### src/rtl/axis_register_skid_if.sv
// AXI-Stream bundle for axis_register_skid: payload, qualifiers and the valid/ready pair.
// USER_WIDTH=0 keeps tuser one bit wide so the ports stay legal.
interface axis_register_skid_if #(
  parameter int BYTE_WIDTH = 8,
  parameter int USER_WIDTH = 8
);
  localparam int UW = (USER_WIDTH > 0) ? USER_WIDTH : 1;

  logic [BYTE_WIDTH*8-1:0] tdata;
  logic [BYTE_WIDTH-1:0]   tkeep;
  logic [UW-1:0]           tuser;
  logic                    tvalid;
  logic                    tready;
  logic                    tlast;

  // A beat transfers on a rising edge where tvalid & tready are both 1; the source
  // holds tvalid and the payload steady until that edge, ready may change freely.
  modport master (output tdata, tkeep, tuser, tvalid, tlast, input tready);
  modport slave  (input tdata, tkeep, tuser, tvalid, tlast, output tready);
endinterface

### src/rtl/axis_register_skid.sv
// Full AXI-Stream register slice: registered forward payload/valid and registered ready.
// Optional stall counter output enabled by `define AXIS_REGISTER_SKID_STALL_CNT_EN.
module axis_register_skid #(
  parameter int BYTE_WIDTH = 8,
  parameter int USER_WIDTH = 8
) (
  input  logic                  CLK,
  input  logic                  RESETN,
  axis_register_skid_if.slave   s_axis,
  axis_register_skid_if.master  m_axis,
  output logic [1:0]            dbg_state
`ifdef AXIS_REGISTER_SKID_STALL_CNT_EN
  ,
  output logic [31:0]           STALL_COUNT
`endif
);
  localparam int UW = (USER_WIDTH > 0) ? USER_WIDTH : 1;
  localparam int PW = BYTE_WIDTH*8 + BYTE_WIDTH + UW + 1;

  typedef enum logic [1:0] {
    EMPTY = 2'd0,
    BUSY  = 2'd1,
    FULL  = 2'd2
  } state_t;

  state_t        state;
  logic [PW-1:0] out_pl;
  logic [PW-1:0] skid_pl;
  logic [PW-1:0] in_pl;
  logic [UW-1:0] s_user;
  logic          s_tready_r;
  logic          m_tvalid_r;
  logic          s_hs;
  logic          m_hs;

  assign s_user = (USER_WIDTH == 0) ? '0 : s_axis.tuser;
  assign in_pl  = {s_axis.tlast, s_user, s_axis.tkeep, s_axis.tdata};
  assign s_hs   = s_axis.tvalid & s_tready_r;
  assign m_hs   = m_tvalid_r & m_axis.tready;

  assign s_axis.tready = s_tready_r;
  assign m_axis.tvalid = m_tvalid_r;
  assign {m_axis.tlast, m_axis.tuser, m_axis.tkeep, m_axis.tdata} = out_pl;
  assign dbg_state = state;

  // Ready and valid are registered alongside the state so each always reflects the
  // state being entered; ready is 0 in reset and rises on the first edge after release.
  always_ff @(posedge CLK or negedge RESETN) begin
    if (!RESETN) begin
      state      <= EMPTY;
      out_pl     <= '0;
      skid_pl    <= '0;
      s_tready_r <= 1'b0;
      m_tvalid_r <= 1'b0;
    end else begin
      case (state)
        EMPTY: begin
          s_tready_r <= 1'b1;
          if (s_hs) begin
            out_pl     <= in_pl;
            state      <= BUSY;
            m_tvalid_r <= 1'b1;
          end else begin
            m_tvalid_r <= 1'b0;
          end
        end
        BUSY: begin
          if (s_hs && m_hs) begin
            out_pl <= in_pl;
          end else if (s_hs) begin
            skid_pl    <= in_pl;
            state      <= FULL;
            s_tready_r <= 1'b0;
          end else if (m_hs) begin
            state      <= EMPTY;
            m_tvalid_r <= 1'b0;
          end
        end
        FULL: begin
          // Upstream is stalled here, so only the downstream handshake matters.
          if (m_hs) begin
            out_pl     <= skid_pl;
            state      <= BUSY;
            s_tready_r <= 1'b1;
          end
        end
        default: begin
          state      <= EMPTY;
          s_tready_r <= 1'b0;
          m_tvalid_r <= 1'b0;
        end
      endcase
    end
  end

`ifdef AXIS_REGISTER_SKID_STALL_CNT_EN
  always_ff @(posedge CLK or negedge RESETN) begin
    if (!RESETN) begin
      STALL_COUNT <= '0;
    end else if (m_tvalid_r && !m_axis.tready && (STALL_COUNT != 32'hFFFF_FFFF)) begin
      STALL_COUNT <= STALL_COUNT + 32'd1;
    end
  end
`endif
endmodule

### src/flat_wrapper.sv
// flat-port wrapper written by rule: the top's interface ports become plain ports
module axis_register_skid_flat 
#(
  parameter int BYTE_WIDTH = 8,
  parameter int USER_WIDTH = 8
)
  (CLK, RESETN, dbg_state, s_axis_tdata, s_axis_tkeep, s_axis_tuser, s_axis_tvalid, s_axis_tlast, s_axis_tready, m_axis_tdata, m_axis_tkeep, m_axis_tuser, m_axis_tvalid, m_axis_tlast, m_axis_tready);
  axis_register_skid_if #(.BYTE_WIDTH(BYTE_WIDTH), .USER_WIDTH(USER_WIDTH)) s_axis_i ();
  axis_register_skid_if #(.BYTE_WIDTH(BYTE_WIDTH), .USER_WIDTH(USER_WIDTH)) m_axis_i ();
  input  logic CLK;
  input  logic RESETN;
  output logic [1:0] dbg_state;
  input wire logic [$bits(s_axis_i.tdata)-1:0] s_axis_tdata;
  input wire logic [$bits(s_axis_i.tkeep)-1:0] s_axis_tkeep;
  input wire logic [$bits(s_axis_i.tuser)-1:0] s_axis_tuser;
  input wire logic [$bits(s_axis_i.tvalid)-1:0] s_axis_tvalid;
  input wire logic [$bits(s_axis_i.tlast)-1:0] s_axis_tlast;
  output wire logic [$bits(s_axis_i.tready)-1:0] s_axis_tready;
  output wire logic [$bits(m_axis_i.tdata)-1:0] m_axis_tdata;
  output wire logic [$bits(m_axis_i.tkeep)-1:0] m_axis_tkeep;
  output wire logic [$bits(m_axis_i.tuser)-1:0] m_axis_tuser;
  output wire logic [$bits(m_axis_i.tvalid)-1:0] m_axis_tvalid;
  output wire logic [$bits(m_axis_i.tlast)-1:0] m_axis_tlast;
  input wire logic [$bits(m_axis_i.tready)-1:0] m_axis_tready;
  assign s_axis_i.tdata = s_axis_tdata;
  assign s_axis_i.tkeep = s_axis_tkeep;
  assign s_axis_i.tuser = s_axis_tuser;
  assign s_axis_i.tvalid = s_axis_tvalid;
  assign s_axis_i.tlast = s_axis_tlast;
  assign s_axis_tready = s_axis_i.tready;
  assign m_axis_tdata = m_axis_i.tdata;
  assign m_axis_tkeep = m_axis_i.tkeep;
  assign m_axis_tuser = m_axis_i.tuser;
  assign m_axis_tvalid = m_axis_i.tvalid;
  assign m_axis_tlast = m_axis_i.tlast;
  assign m_axis_i.tready = m_axis_tready;
  axis_register_skid #(.BYTE_WIDTH(BYTE_WIDTH), .USER_WIDTH(USER_WIDTH)) u_core (.CLK(CLK), .RESETN(RESETN), .s_axis(s_axis_i), .m_axis(m_axis_i), .dbg_state(dbg_state));
endmodule
### config.mk
export PLATFORM = ihp-sg13g2
export DESIGN_NAME = axis_register_skid_flat
export DESIGN_NICKNAME = d
export VERILOG_FILES = /design/src/rtl/axis_register_skid_if.sv /design/src/rtl/axis_register_skid.sv /design/src/flat_wrapper.sv
export SDC_FILE = /design/constraint.sdc
export NUM_CORES = 1
export LEC_CHECK = 0
export BUFFER_PORTS_ARGS = -buffer_cell sg13g2_buf_2
export CELL_PAD_IN_SITES_DETAIL_PLACEMENT = 0
export CELL_PAD_IN_SITES_GLOBAL_PLACEMENT = 2
export CORE_ASPECT_RATIO = 1.2
export CORE_MARGIN = 20
export CORE_UTILIZATION = 37
export CTS_CLUSTER_SIZE = 4
export DETAILED_ROUTE_END_ITERATION = 8
export MAX_ROUTING_LAYER = Metal4
export PLACE_DENSITY = 0.88
export SLEW_MARGIN = 0
export SYNTH_ARGS = -nofsm -noshare
export SYNTH_HDL_FRONTEND = slang
export SYNTH_SLANG_ARGS = --single-unit
### constraint.sdc
create_clock -name CLK -period 1.1 [get_ports CLK]
set_input_delay 0.165 -clock CLK [delete_from_list [all_inputs] [get_ports CLK]]
set_output_delay 0.165 -clock CLK [all_outputs]
set_load 0.05 [all_outputs]
==> metrics, run 1 <==
Row Count 55; Metal4 Use GR 0%; share of cells above drive strength 1 37.2%; violated checks max-fanout violations, negative setup slack; Die X-Extent about 220 µm; vias in the first global route 5667; Simple-Gate Fraction of Synth Area less than 1%; max-fanout violation count 1; final global-route overflow total 0; Finished Layout Cells ~860; CTS H-tree lvls 5; routed wl Metal4 171 µm; Cell Pwr Density 1590 mW/mm²; Initial DRC Count 226; Num Clock Sinks 166; total CTS buffers 49; Routed WL per cell 32.5 µm; main combinational cell family by area after synthesis multiplexers; Relative slew margins 91.2%; XOR/XNOR Fraction of Synth Area 0%; RSZ-0062 raised after global routing true; Critical Path End Type register; Period minus WS final around 1.2 ns; worst skew pair latency roughly 0.38 ns; Pwr Total 31.6 mW; RePlAce Congestion 0.669; Ys Warns 1; Final setup viols 86; sequential area share after synthesis approximately three fifths; DRC 0; sequential power share 42.9%; vias 4979; Metal2 Wirelength 15900 µm; kind of critical path register to register; Post-Syn Area around 0.014 mm²; Max Freq approximately 840 MHz; wire length on Metal3 between 10000 and 15000 µm; post-synthesis compound-gate area fraction 0.715%; I/O Pins 170; Internal 23.2 mW; Distinct cells, synth 22; largest net degree at the start of global routing 17; Util after Layout 54.3%; Overall Global Routing Usage about a tenth; Setup Skew 0.0215 ns; global-route wire length before repair 41600 µm; die height 251 µm; Metal2 Use GR ~17%; Psw 8.32 mW; mux contribution to synthesized area 32.2%; Hold WC Path Type primary input to register; GRT Metal3 Usage 10.6%; critical path arrival about 1.4 ns; Slew @ Worst Pin roughly 0.22 ns; syn nets 548; PortBufs 169; drt first pass iters 4; vias per inst ~5.8; CTS Root Cell buf_8; Final Slew Violations 0; startpoint type of the worst setup path register; worst setup margin -0.0934 ns; Post-Place Cells 699; Critical Path RT 1.35 ns; Max-Cap Viols 0; Mapped Cells 463; Worst VDD drop roughly 0.010 V; # Taps 0; Clock Path Buffers 3; nets about 940; Routed Wire Length about 28000 µm; n_diodes 0; Mean Syn Cell Area 29.6 µm²; critical path fanouts, max 8; Area growth syn-to-layout 44.5%; status finished with violations; gr busiest metal Metal2; Final TNS setup -2.23 ns; initial antenna violation count 0; Starting Density between 30% and 40%; core area roughly 0.036 mm²; Clock transition at path regs 0.03 ns; clock group share of total power between 20% and 30%; Leak 1270 nW; sw frac 26.4%; die area 0.0541 mm²; CTS tree built; Period Utilization, post-route 108%; Final Hold Viols 0; Routed Antenna Nets 0; post-detail-place hpwl 20500 µm; Seq cells post-synth 166; Comb pwr share 37.0%
==> state kept, by name, summed over array words and instances (netlist names) <==
signal / count
u_core.s_axis.tready: 1
u_core.skid_pl: 81
u_core.dbg_state: 2
u_core.out_pl: 81
u_core.m_axis.tvalid: 1
==> power by group through the flow <==
stage                     combinational, mW  sequential, mW  clock [mW]
after floorplan                        5.14            15.8           0
after global placement                 9.87            13.5           0
after detailed placement               10.1            13.6           0
after CTS                              10.6            13.6        6.39
after global routing                   12.3            13.8        6.70
final                                  11.7            13.5        6.34
==> worst max-delay path: stages (launching register included) <==
cell      delay (ns)
dfrbpq_2        0.18
nand3b_1        0.12
buf_1           0.11
nor3_2          0.12
buf_2           0.13
buf_16          0.09
buf_8           0.07
buf_16          0.07
mux2_1          0.16
==> synthesized netlist by cell type, drive strengths merged <==
master / instances / area, µm²
mux2: 243 / 4410
dfrbpq: 166 / 8130
buf: 29 / 913
a21oi: 4 / 47.2
nand2: 3 / 21.8
o21ai: 3 / 27.2
inv: 2 / 10.9
nand3b: 2 / 25.4
nor2: 2 / 14.5
or2: 2 / 18.1
a21o: 1 / 12.7
a22oi: 1 / 10.8
and2: 1 / 9.07
nand2b: 1 / 9.07
nand3: 1 / 9.07
nor2b: 1 / 9.07
nor3: 1 / 16.3
==> cells in the final DEF (no fill, tap or decap), drive strengths merged <==
master / n
a21o: 1
a21oi: 4
a22oi: 1
and2: 1
buf: 338
dfrbpq: 166
dlygate4sd3: 84
inv: 8
mux2: 243
nand2: 3
nand2b: 1
nand3: 1
nand3b: 2
nor2: 2
nor2b: 1
nor3: 1
o21ai: 3
or2: 2
==> cell families (layout without fill, tap and decap cells) <==
logic type,after synthesis,in the layout
muxes,243,243
AOI/OAI and AO/OA,9,9
DFF,166,166
and+or+nand+nor,14,14
buffers and inverters,31,430
==> per-stage QoR <==
step | instance area [µm²] | worst slack (ns) | hold WS (ns)
after floorplan | 13700 | -0.0422 | 0.262
final | 19800 | -0.0934 | 0.139
after global placement | 15800 | -0.103 | 0.308
after detailed placement | 15800 | -0.161 | 0.309
after global routing | 19800 | -0.217 | 0.0679
after CTS | 18800 | -0.0451 | -0.00701
==> final timing paths <==
kind                                 startpoint                   to  slack, ns  cells past startpoint
max                        u_core.s_axis.tready   u_core.skid_pl[70]      -0.09                      8
min                               m_axis_tready  u_core.dbg_state[0]       0.14                      4
max reg2reg                u_core.s_axis.tready   u_core.skid_pl[70]      -0.09                      8
min reg2reg                   u_core.out_pl[60]    u_core.out_pl[60]       0.31                      1
max in group asynchronous                RESETN    u_core.out_pl[38]       0.28                      5
min in group asynchronous                RESETN   u_core.skid_pl[79]       0.39                      2
==> timing repair <==
action	CTS	global route
gates resized for setup	23	72
pin swaps	1	1
hold endpoints to repair	80	5
endpoints found under the setup margin	110	163
hold buffers	79	5
setup buffers	5	20
==> layer usage <==
metal,vias up,part of all wire [%]
Metal2,2346,57
Metal3,35,43
Metal1,2598,-
Metal5,-,0
Metal4,0,0.61
==> cell type report <==
cell class                 count  area (µm²)
clock inverter                 6        32.7
sequential                   166        8140
multi-input combinational    266        4650
fill                        1776       16600
timing repair buffer         371        5440
inverter                       2        12.7
clock buffer                  51        1520
Note: power is estimated with default switching activity, not from simulation.
==> run 2, diff against run 1 <==
--- a/config.mk
+++ b/config.mk
@@ -10,11 +10,11 @@
 export CELL_PAD_IN_SITES_GLOBAL_PLACEMENT = 2
 export CORE_ASPECT_RATIO = 1.2
 export CORE_MARGIN = 20
-export CORE_UTILIZATION = 37
+export CORE_UTILIZATION = 40
 export CTS_CLUSTER_SIZE = 4
 export DETAILED_ROUTE_END_ITERATION = 8
 export MAX_ROUTING_LAYER = Metal4
-export PLACE_DENSITY = 0.88
+export PLACE_DENSITY = 0.9
 export SLEW_MARGIN = 0
 export SYNTH_ARGS = -nofsm -noshare
 export SYNTH_HDL_FRONTEND = slang
==> constraint.sdc (replaced) <==
create_clock -name CLK -period 1.45 [get_ports CLK]
set_input_delay 0.2175 -clock CLK [delete_from_list [all_inputs] [get_ports CLK]]
set_output_delay 0.2175 -clock CLK [all_outputs]
set_load 0.05 [all_outputs]
==> run 2 against run 1 <==
  * The flow finishes with violations (max-fanout violations)
  * Fmax fell by 9.4%
  * Worst setup slack improved by 0.23 ns
  * Count of clock-buffer cells in the layout fell by 2
  * Combinational power fell by 40%
  * Sequential cell count did not move
  * Critical path depth fell by 1
  * Sequential power fell by 24%
  * Wire length fell by 6.7%
  * Largest cell class unchanged
==> metrics, run 2 (synthesis results as in run 1) <==
CTS H-tree lvls 5 (unchanged); Placement Setup Slack 0.0701 ns (+0.231 ns); PortBufs 169 (unchanged); nets 859 (-8.7%); CTS Root Cell buf_8; Relative slew margins 91.1% (-0.12 points); Initial DRC Count 191 (-15%); CTS tree built; Clock Path Buffers 3 (unchanged); Num Clock Sinks 166 (unchanged); critical path fanouts, max 8 (unchanged); post-detail-place hpwl 20000 µm (-2.3%); Final setup viols 0 (-100%); largest net degree at the start of global routing 17 (unchanged); initial antenna violation count 0 (unchanged); Setup crit start u_core.dbg_state[0]; commonest non-fill, non-tap cell in the layout mux2_1; Final TNS setup 0 ns (+2.23 ns); Area growth syn-to-layout 25.8%; Filler Cell Count 1708 (-3.8%); r2r worst-path depth 7 (-1); violated checks max-fanout violations; area of the multi-input gates 0.00464 mm² (-0.16%); # Taps 0 (unchanged); Final Hold Viols 0 (unchanged); Max-Cap Viols 0 (unchanged); Max Freq 759 MHz (-9.4%); Critical Path End Type register; critical path arrival 1.58 ns (+0.14 ns); Util after Layout 52.0% (-2.3 points); worst skew pair latency 0.39 ns (about the same); Setup Skew 0.0313 ns (+0.00982 ns); Hold WS 0.0472 ns (-0.0921 ns); capture point of the critical path u_core.out_pl[29]; Final Slew Violations 0 (unchanged); Leak 1150 nW (-9.5%); final global-route overflow total 0 (unchanged); share of cells above drive strength 1 32.5% (-4.7 points); drt first pass iters 4 (unchanged); core area 0.0331 mm² (-9.1%); Routed Antenna Nets 0 (unchanged); Period minus WS final 1.32 ns (+0.124 ns); RSZ-0062 raised after global routing false; worst reg2reg setup slack 0.13 ns (+0.23 ns); startpoint type of the worst setup path register; max-fanout violation count 1 (unchanged); total area of sequential cells 0.00813 mm² (about the same); Pwr Total 22.0 mW (-30%); kind of critical path register to register; Routed Wire Length 26100 µm (-6.7%); commonest non-fill, non-tap cells in the layout 243 x mux2_1, 188 x buf_2, 166 x dfrbpq_1, 54 x buf_1, 41 x buf_8; Reg-to-Reg End u_core.out_pl[29]; Row Count 52 (-5.5%); Cell Pwr Density 1280 mW/mm² (-20%); Critical R2R Launch u_core.dbg_state[0]; Overall Global Routing Usage 9.40% (+0.037 points); global-route wire length before repair 38400 µm (-7.7%); Critical Path RT 1.71 ns (+0.36 ns); vias 4643 (-6.7%); die area 0.0507 mm² (-6.2%); Clock transition at path regs 0.03 ns (about the same); Post-Place Cells 688 (-1.6%); Hold WC Path Type primary input to register; vias in the first global route 5158 (-9.0%); Starting Density 41.4% (+3.8 points); vias per inst 5.97 (+3.3%); n_diodes 0 (unchanged); worst setup margin 0.133 ns (+0.226 ns); RePlAce Congestion 0.690 (+3.2%); status finished with violations; Period Utilization, post-route 90.9% (-18 points); Final Cell Area 0.0172 mm² (-13%); dpl cell area 0.0151 mm² (-4.0%); die height 243 µm (-3.2%); Finished Layout Cells 778 (-9.7%); Slew @ Worst Pin 0.223 ns (+0.00309 ns); Worst VDD drop 0.0151 V (+50%); Routed WL per cell 33.6 µm (+3.4%); total CTS buffers 49 (unchanged); DRC 0 (unchanged); Die X-Extent 209 µm (-3.1%); I/O Pins 170 (unchanged)
[run 2: where the power goes]
part | switching, mW | internal, mW | total, mW
Clock | 1.48 | 3.28 | 4.76
Sequential | 0.824 | 9.43 | 10.3
Combinational | 3.63 | 3.38 | 7.01
Total | 5.93 | 16.1 | 22.0
[run 2: area by class of cell]
class | count | share of cell area, %
Sequential cell | 166 | 47.2
Multi-Input combinational cell | 266 | 26.9
Timing Repair Buffer | 289 | 16.9
Clock buffer | 49 | 8.73
Clock inverter | 6 | 0.190
Inverter | 2 | 0.0632
[run 2: per-layer routing]
metal   routed length (µm)  vias up  global-route usage, %
Metal5                   0        -                      -
Metal4                 309        0                 0.0708
Metal3               11100       41                   10.3
Metal2               14700     2180                   17.5
Metal1                   -     2422                      -
[run 2: worst max-delay path, cell delays in order, from the launching register on]
cell and delay (ns):
dfrbpq_1 0.24, inv_1 0.11, nand2_1 0.11, buf_2 0.17, buf_2 0.12, buf_2 0.14
mux2_1 0.19, mux2_1 0.11
[run 2: worst min-delay path by stage]
stage          cells past startpoint                from                  to  slack (ns)
2_1_floorplan                      1  u_core.skid_pl[27]  u_core.skid_pl[27]        0.30
3_3_place_gp                       1   u_core.skid_pl[3]   u_core.skid_pl[3]        0.31
3_5_place_dp                       1   u_core.out_pl[41]   u_core.out_pl[41]        0.31
4_1_cts                            2    s_axis_tdata[19]  u_core.skid_pl[19]       0.007
5_1_grt                            2    s_axis_tdata[11]  u_core.skid_pl[11]      -0.003
6_report                           2    s_axis_tdata[11]  u_core.skid_pl[11]        0.05
[run 2: timing repair]
item	4_1_cts	5_1_grt
setup buffers	0	1
endpoints found under the hold margin	0	34
endpoints found under the setup margin	0	31
resized for setup	0	5
hold buffers	0	34
==> run 3, diff against run 2 <==
--- a/config.mk
+++ b/config.mk
@@ -5,7 +5,6 @@
 export SDC_FILE = /design/constraint.sdc
 export NUM_CORES = 1
 export LEC_CHECK = 0
-export BUFFER_PORTS_ARGS = -buffer_cell sg13g2_buf_2
 export CELL_PAD_IN_SITES_DETAIL_PLACEMENT = 0
 export CELL_PAD_IN_SITES_GLOBAL_PLACEMENT = 2
 export CORE_ASPECT_RATIO = 1.2
@@ -13,8 +12,9 @@
 export CORE_UTILIZATION = 40
 export CTS_CLUSTER_SIZE = 4
 export DETAILED_ROUTE_END_ITERATION = 8
+export DONT_BUFFER_PORTS = 1
 export MAX_ROUTING_LAYER = Metal4
-export PLACE_DENSITY = 0.9
+export PLACE_DENSITY = 0.82
 export SLEW_MARGIN = 0
 export SYNTH_ARGS = -nofsm -noshare
 export SYNTH_HDL_FRONTEND = slang
==> run 3 against run 2 <==
  * The run ends with negative hold slack, max-fanout violations unresolved
  * Total power fell by 3.4%
  * Critical path type unchanged
  * Cell area is 5.2% lower
  * Combinational power decreased by 40%
  * Largest power group unchanged
  * Critical endpoint is now u_core.out_pl[61]
  * Wire length shrank 0.67%
  * Sequential power grew 19%
==> metrics, run 3 (synthesis results as in run 1) <==
vias 4181 (-10%); r2r worst-path depth 6 (-1); instance count on the critical path 6 (-1); Critical-path top delay cell dfrbpq_1; Clock Path Buffers 3 (unchanged); # Taps 0 (unchanged); Final setup viols 0 (unchanged); Cell Pwr Density 1300 mW/mm² (+1.8%); Starting Density 41.4% (unchanged); Reg-to-Reg End u_core.out_pl[61]; Clock transition at path regs 0.03 ns (about the same); largest net degree at the start of global routing 167 (+150); Critical Path RT 1.69 ns (-0.02 ns); critical path fanouts, max 7 (-1); Relative slew margins 88.2% (-2.9 points); Critical R2R Launch u_core.dbg_state[1]; Final TNS setup 0 ns (unchanged); Period Utilization, post-route 89.1% (-1.8 points); Setup Skew 0.00639 ns (-0.0249 ns); core area 0.0331 mm² (unchanged); Hold WC Path Type primary input to asynchronous set/reset pin; Final Slew Violations 0 (unchanged); Die X-Extent 209 µm (unchanged); n_diodes 0 (unchanged); Crit path buffers/inverters 2 (-2); die area 0.0507 mm² (unchanged); Leak 1210 nW (+5.5%); vias per inst 6.73 (+13%); Finished Layout Cells 621 (-20%); Filler Cell Count 1680 (-1.6%); post-detail-place hpwl 17600 µm (-12%); PortBufs 0 (-100%); Critical Path End Type register; Overall Global Routing Usage 9.64% (+0.24 points); global-route wire length before repair 38900 µm (+1.2%); capture point of the critical path u_core.out_pl[61]; die height 243 µm (unchanged); Worst VDD drop 0.00917 V (-39%); Max Freq 774 MHz (+2.0%); Slew @ Worst Pin 0.296 ns (+0.0730 ns); I/O Pins 170 (unchanged); violated checks negative hold slack, max-fanout violations; Num Clock Sinks 166 (unchanged); Initial DRC Count 147 (-23%); max-fanout violation count 1 (unchanged); commonest non-fill, non-tap cells in the layout 243 x mux2_1, 166 x dfrbpq_1, 81 x dlygate4sd3_1, 48 x buf_8, 24 x buf_1; kind of critical path register to register; crit path cell chain nand3b_1 > a21oi_2 > a21oi_2 > buf_4 > buf_1 > mux2_1; total CTS buffers 49 (unchanged); Max-Cap Viols 0 (unchanged); share of cells above drive strength 1 12.7% (-20 points); drt first pass iters 4 (unchanged); Hold WS -0.0375 ns (-0.0847 ns); Period minus WS final 1.29 ns (-0.0261 ns); Setup crit start u_core.dbg_state[1]; vias in the first global route 4719 (-8.5%); CTS tree built; CP peak stage delay 0.22 ns (-0.02 ns); Post-Place Cells 484 (-30%); Area growth syn-to-layout 19.3%; final global-route overflow total 0 (unchanged); RSZ-0062 raised after global routing false; initial antenna violation count 0 (unchanged); nets 702 (-18%); Routed WL per cell 41.8 µm (+24%); Most common cell on crit path a21oi_2; RePlAce Congestion 0.672 (-2.6%); critical path arrival 1.53 ns (-0.05 ns); commonest non-fill, non-tap cell in the layout mux2_1; Routed Antenna Nets 0 (unchanged); DRC 0 (unchanged); worst skew pair latency 0.37 ns (-0.02 ns); startpoint type of the worst setup path register; CTS H-tree lvls 5 (unchanged); Row Count 52 (unchanged); CTS Root Cell buf_8; CP delay by family, top buffers and inverters; status finished with violations; Final Hold Viols 51 (+51); Routed Wire Length 25900 µm (-0.67%); worst reg2reg setup slack 0.16 ns (+0.03 ns)
-- run 3: how the worst min path moves through the flow --
| stage | endpoint | slack [ns] | depth (start not counted) | from |
|---|---|---|---|---|
| floorplan | u_core.skid_pl[27] | 0.30 | 1 | u_core.skid_pl[27] |
| global placement | u_core.s_axis.tready | 0.30 | 1 | u_core.dbg_state[1] |
| detailed placement | u_core.skid_pl[70] | 0.31 | 1 | u_core.skid_pl[70] |
| CTS | u_core.out_pl[3] | 0.01 | 0 | RESETN |
| global route | u_core.m_axis.tvalid | 0.01 | 2 | m_axis_tready |
| finish | u_core.out_pl[3] | -0.04 | 0 | RESETN |
-- run 3: routing by layer --
metal	vias up	GRT usage, %	routed length (µm)	share of wire (%)
Metal1	2114	-	-	-
Metal2	2039	18.0	14600	56
Metal3	28	10.5	11100	43
Metal4	0	0.124	201	0.78
Metal5	-	-	0	0
-- run 3: layout make-up --
class / count / area, µm² / area share, %
Multi-Input combinational cell: 266 / 4640 / 28.4
Timing Repair Buffer: 132 / 2020 / 12.4
Clock inverter: 6 / 32.7 / 0.200
Sequential cell: 166 / 8130 / 49.8
Inverter: 2 / 10.9 / 0.0666
Clock buffer: 49 / 1500 / 9.20
-- run 3: where the power goes --
part / total [mW] / switching (mW) / internal, mW
sequential: 12.3 / 2.85 / 9.44
clock: 4.76 / 1.48 / 3.28
combinational: 4.23 / 1.38 / 2.85
-- run 3: repair_timing --
action,4_1_cts,5_1_grt
hold endpoints to repair,81,0
hold buffers,81,0
endpoints found under the setup margin,0,72
gates resized for setup,0,0
setup buffers,0,1
-- run 3: metrics by stage --
step / setup slack, ns / hold slack (ns) / instance area [µm²] / power [mW] / util (%)
detailed placement: 0.0515 / 0.309 / 13500 / 16.5 / 40.6
floorplan: 0.213 / 0.299 / 13700 / 15.9 / -
CTS: 0.0265 / 0.0105 / 16300 / 21.4 / 49.3
finish: 0.159 / -0.0375 / 16300 / 21.3 / 49.3
global route: 0.000268 / 0.00958 / 16300 / 22.1 / 49.3
global placement: 0.0718 / 0.302 / 13500 / 16.3 / 40.6
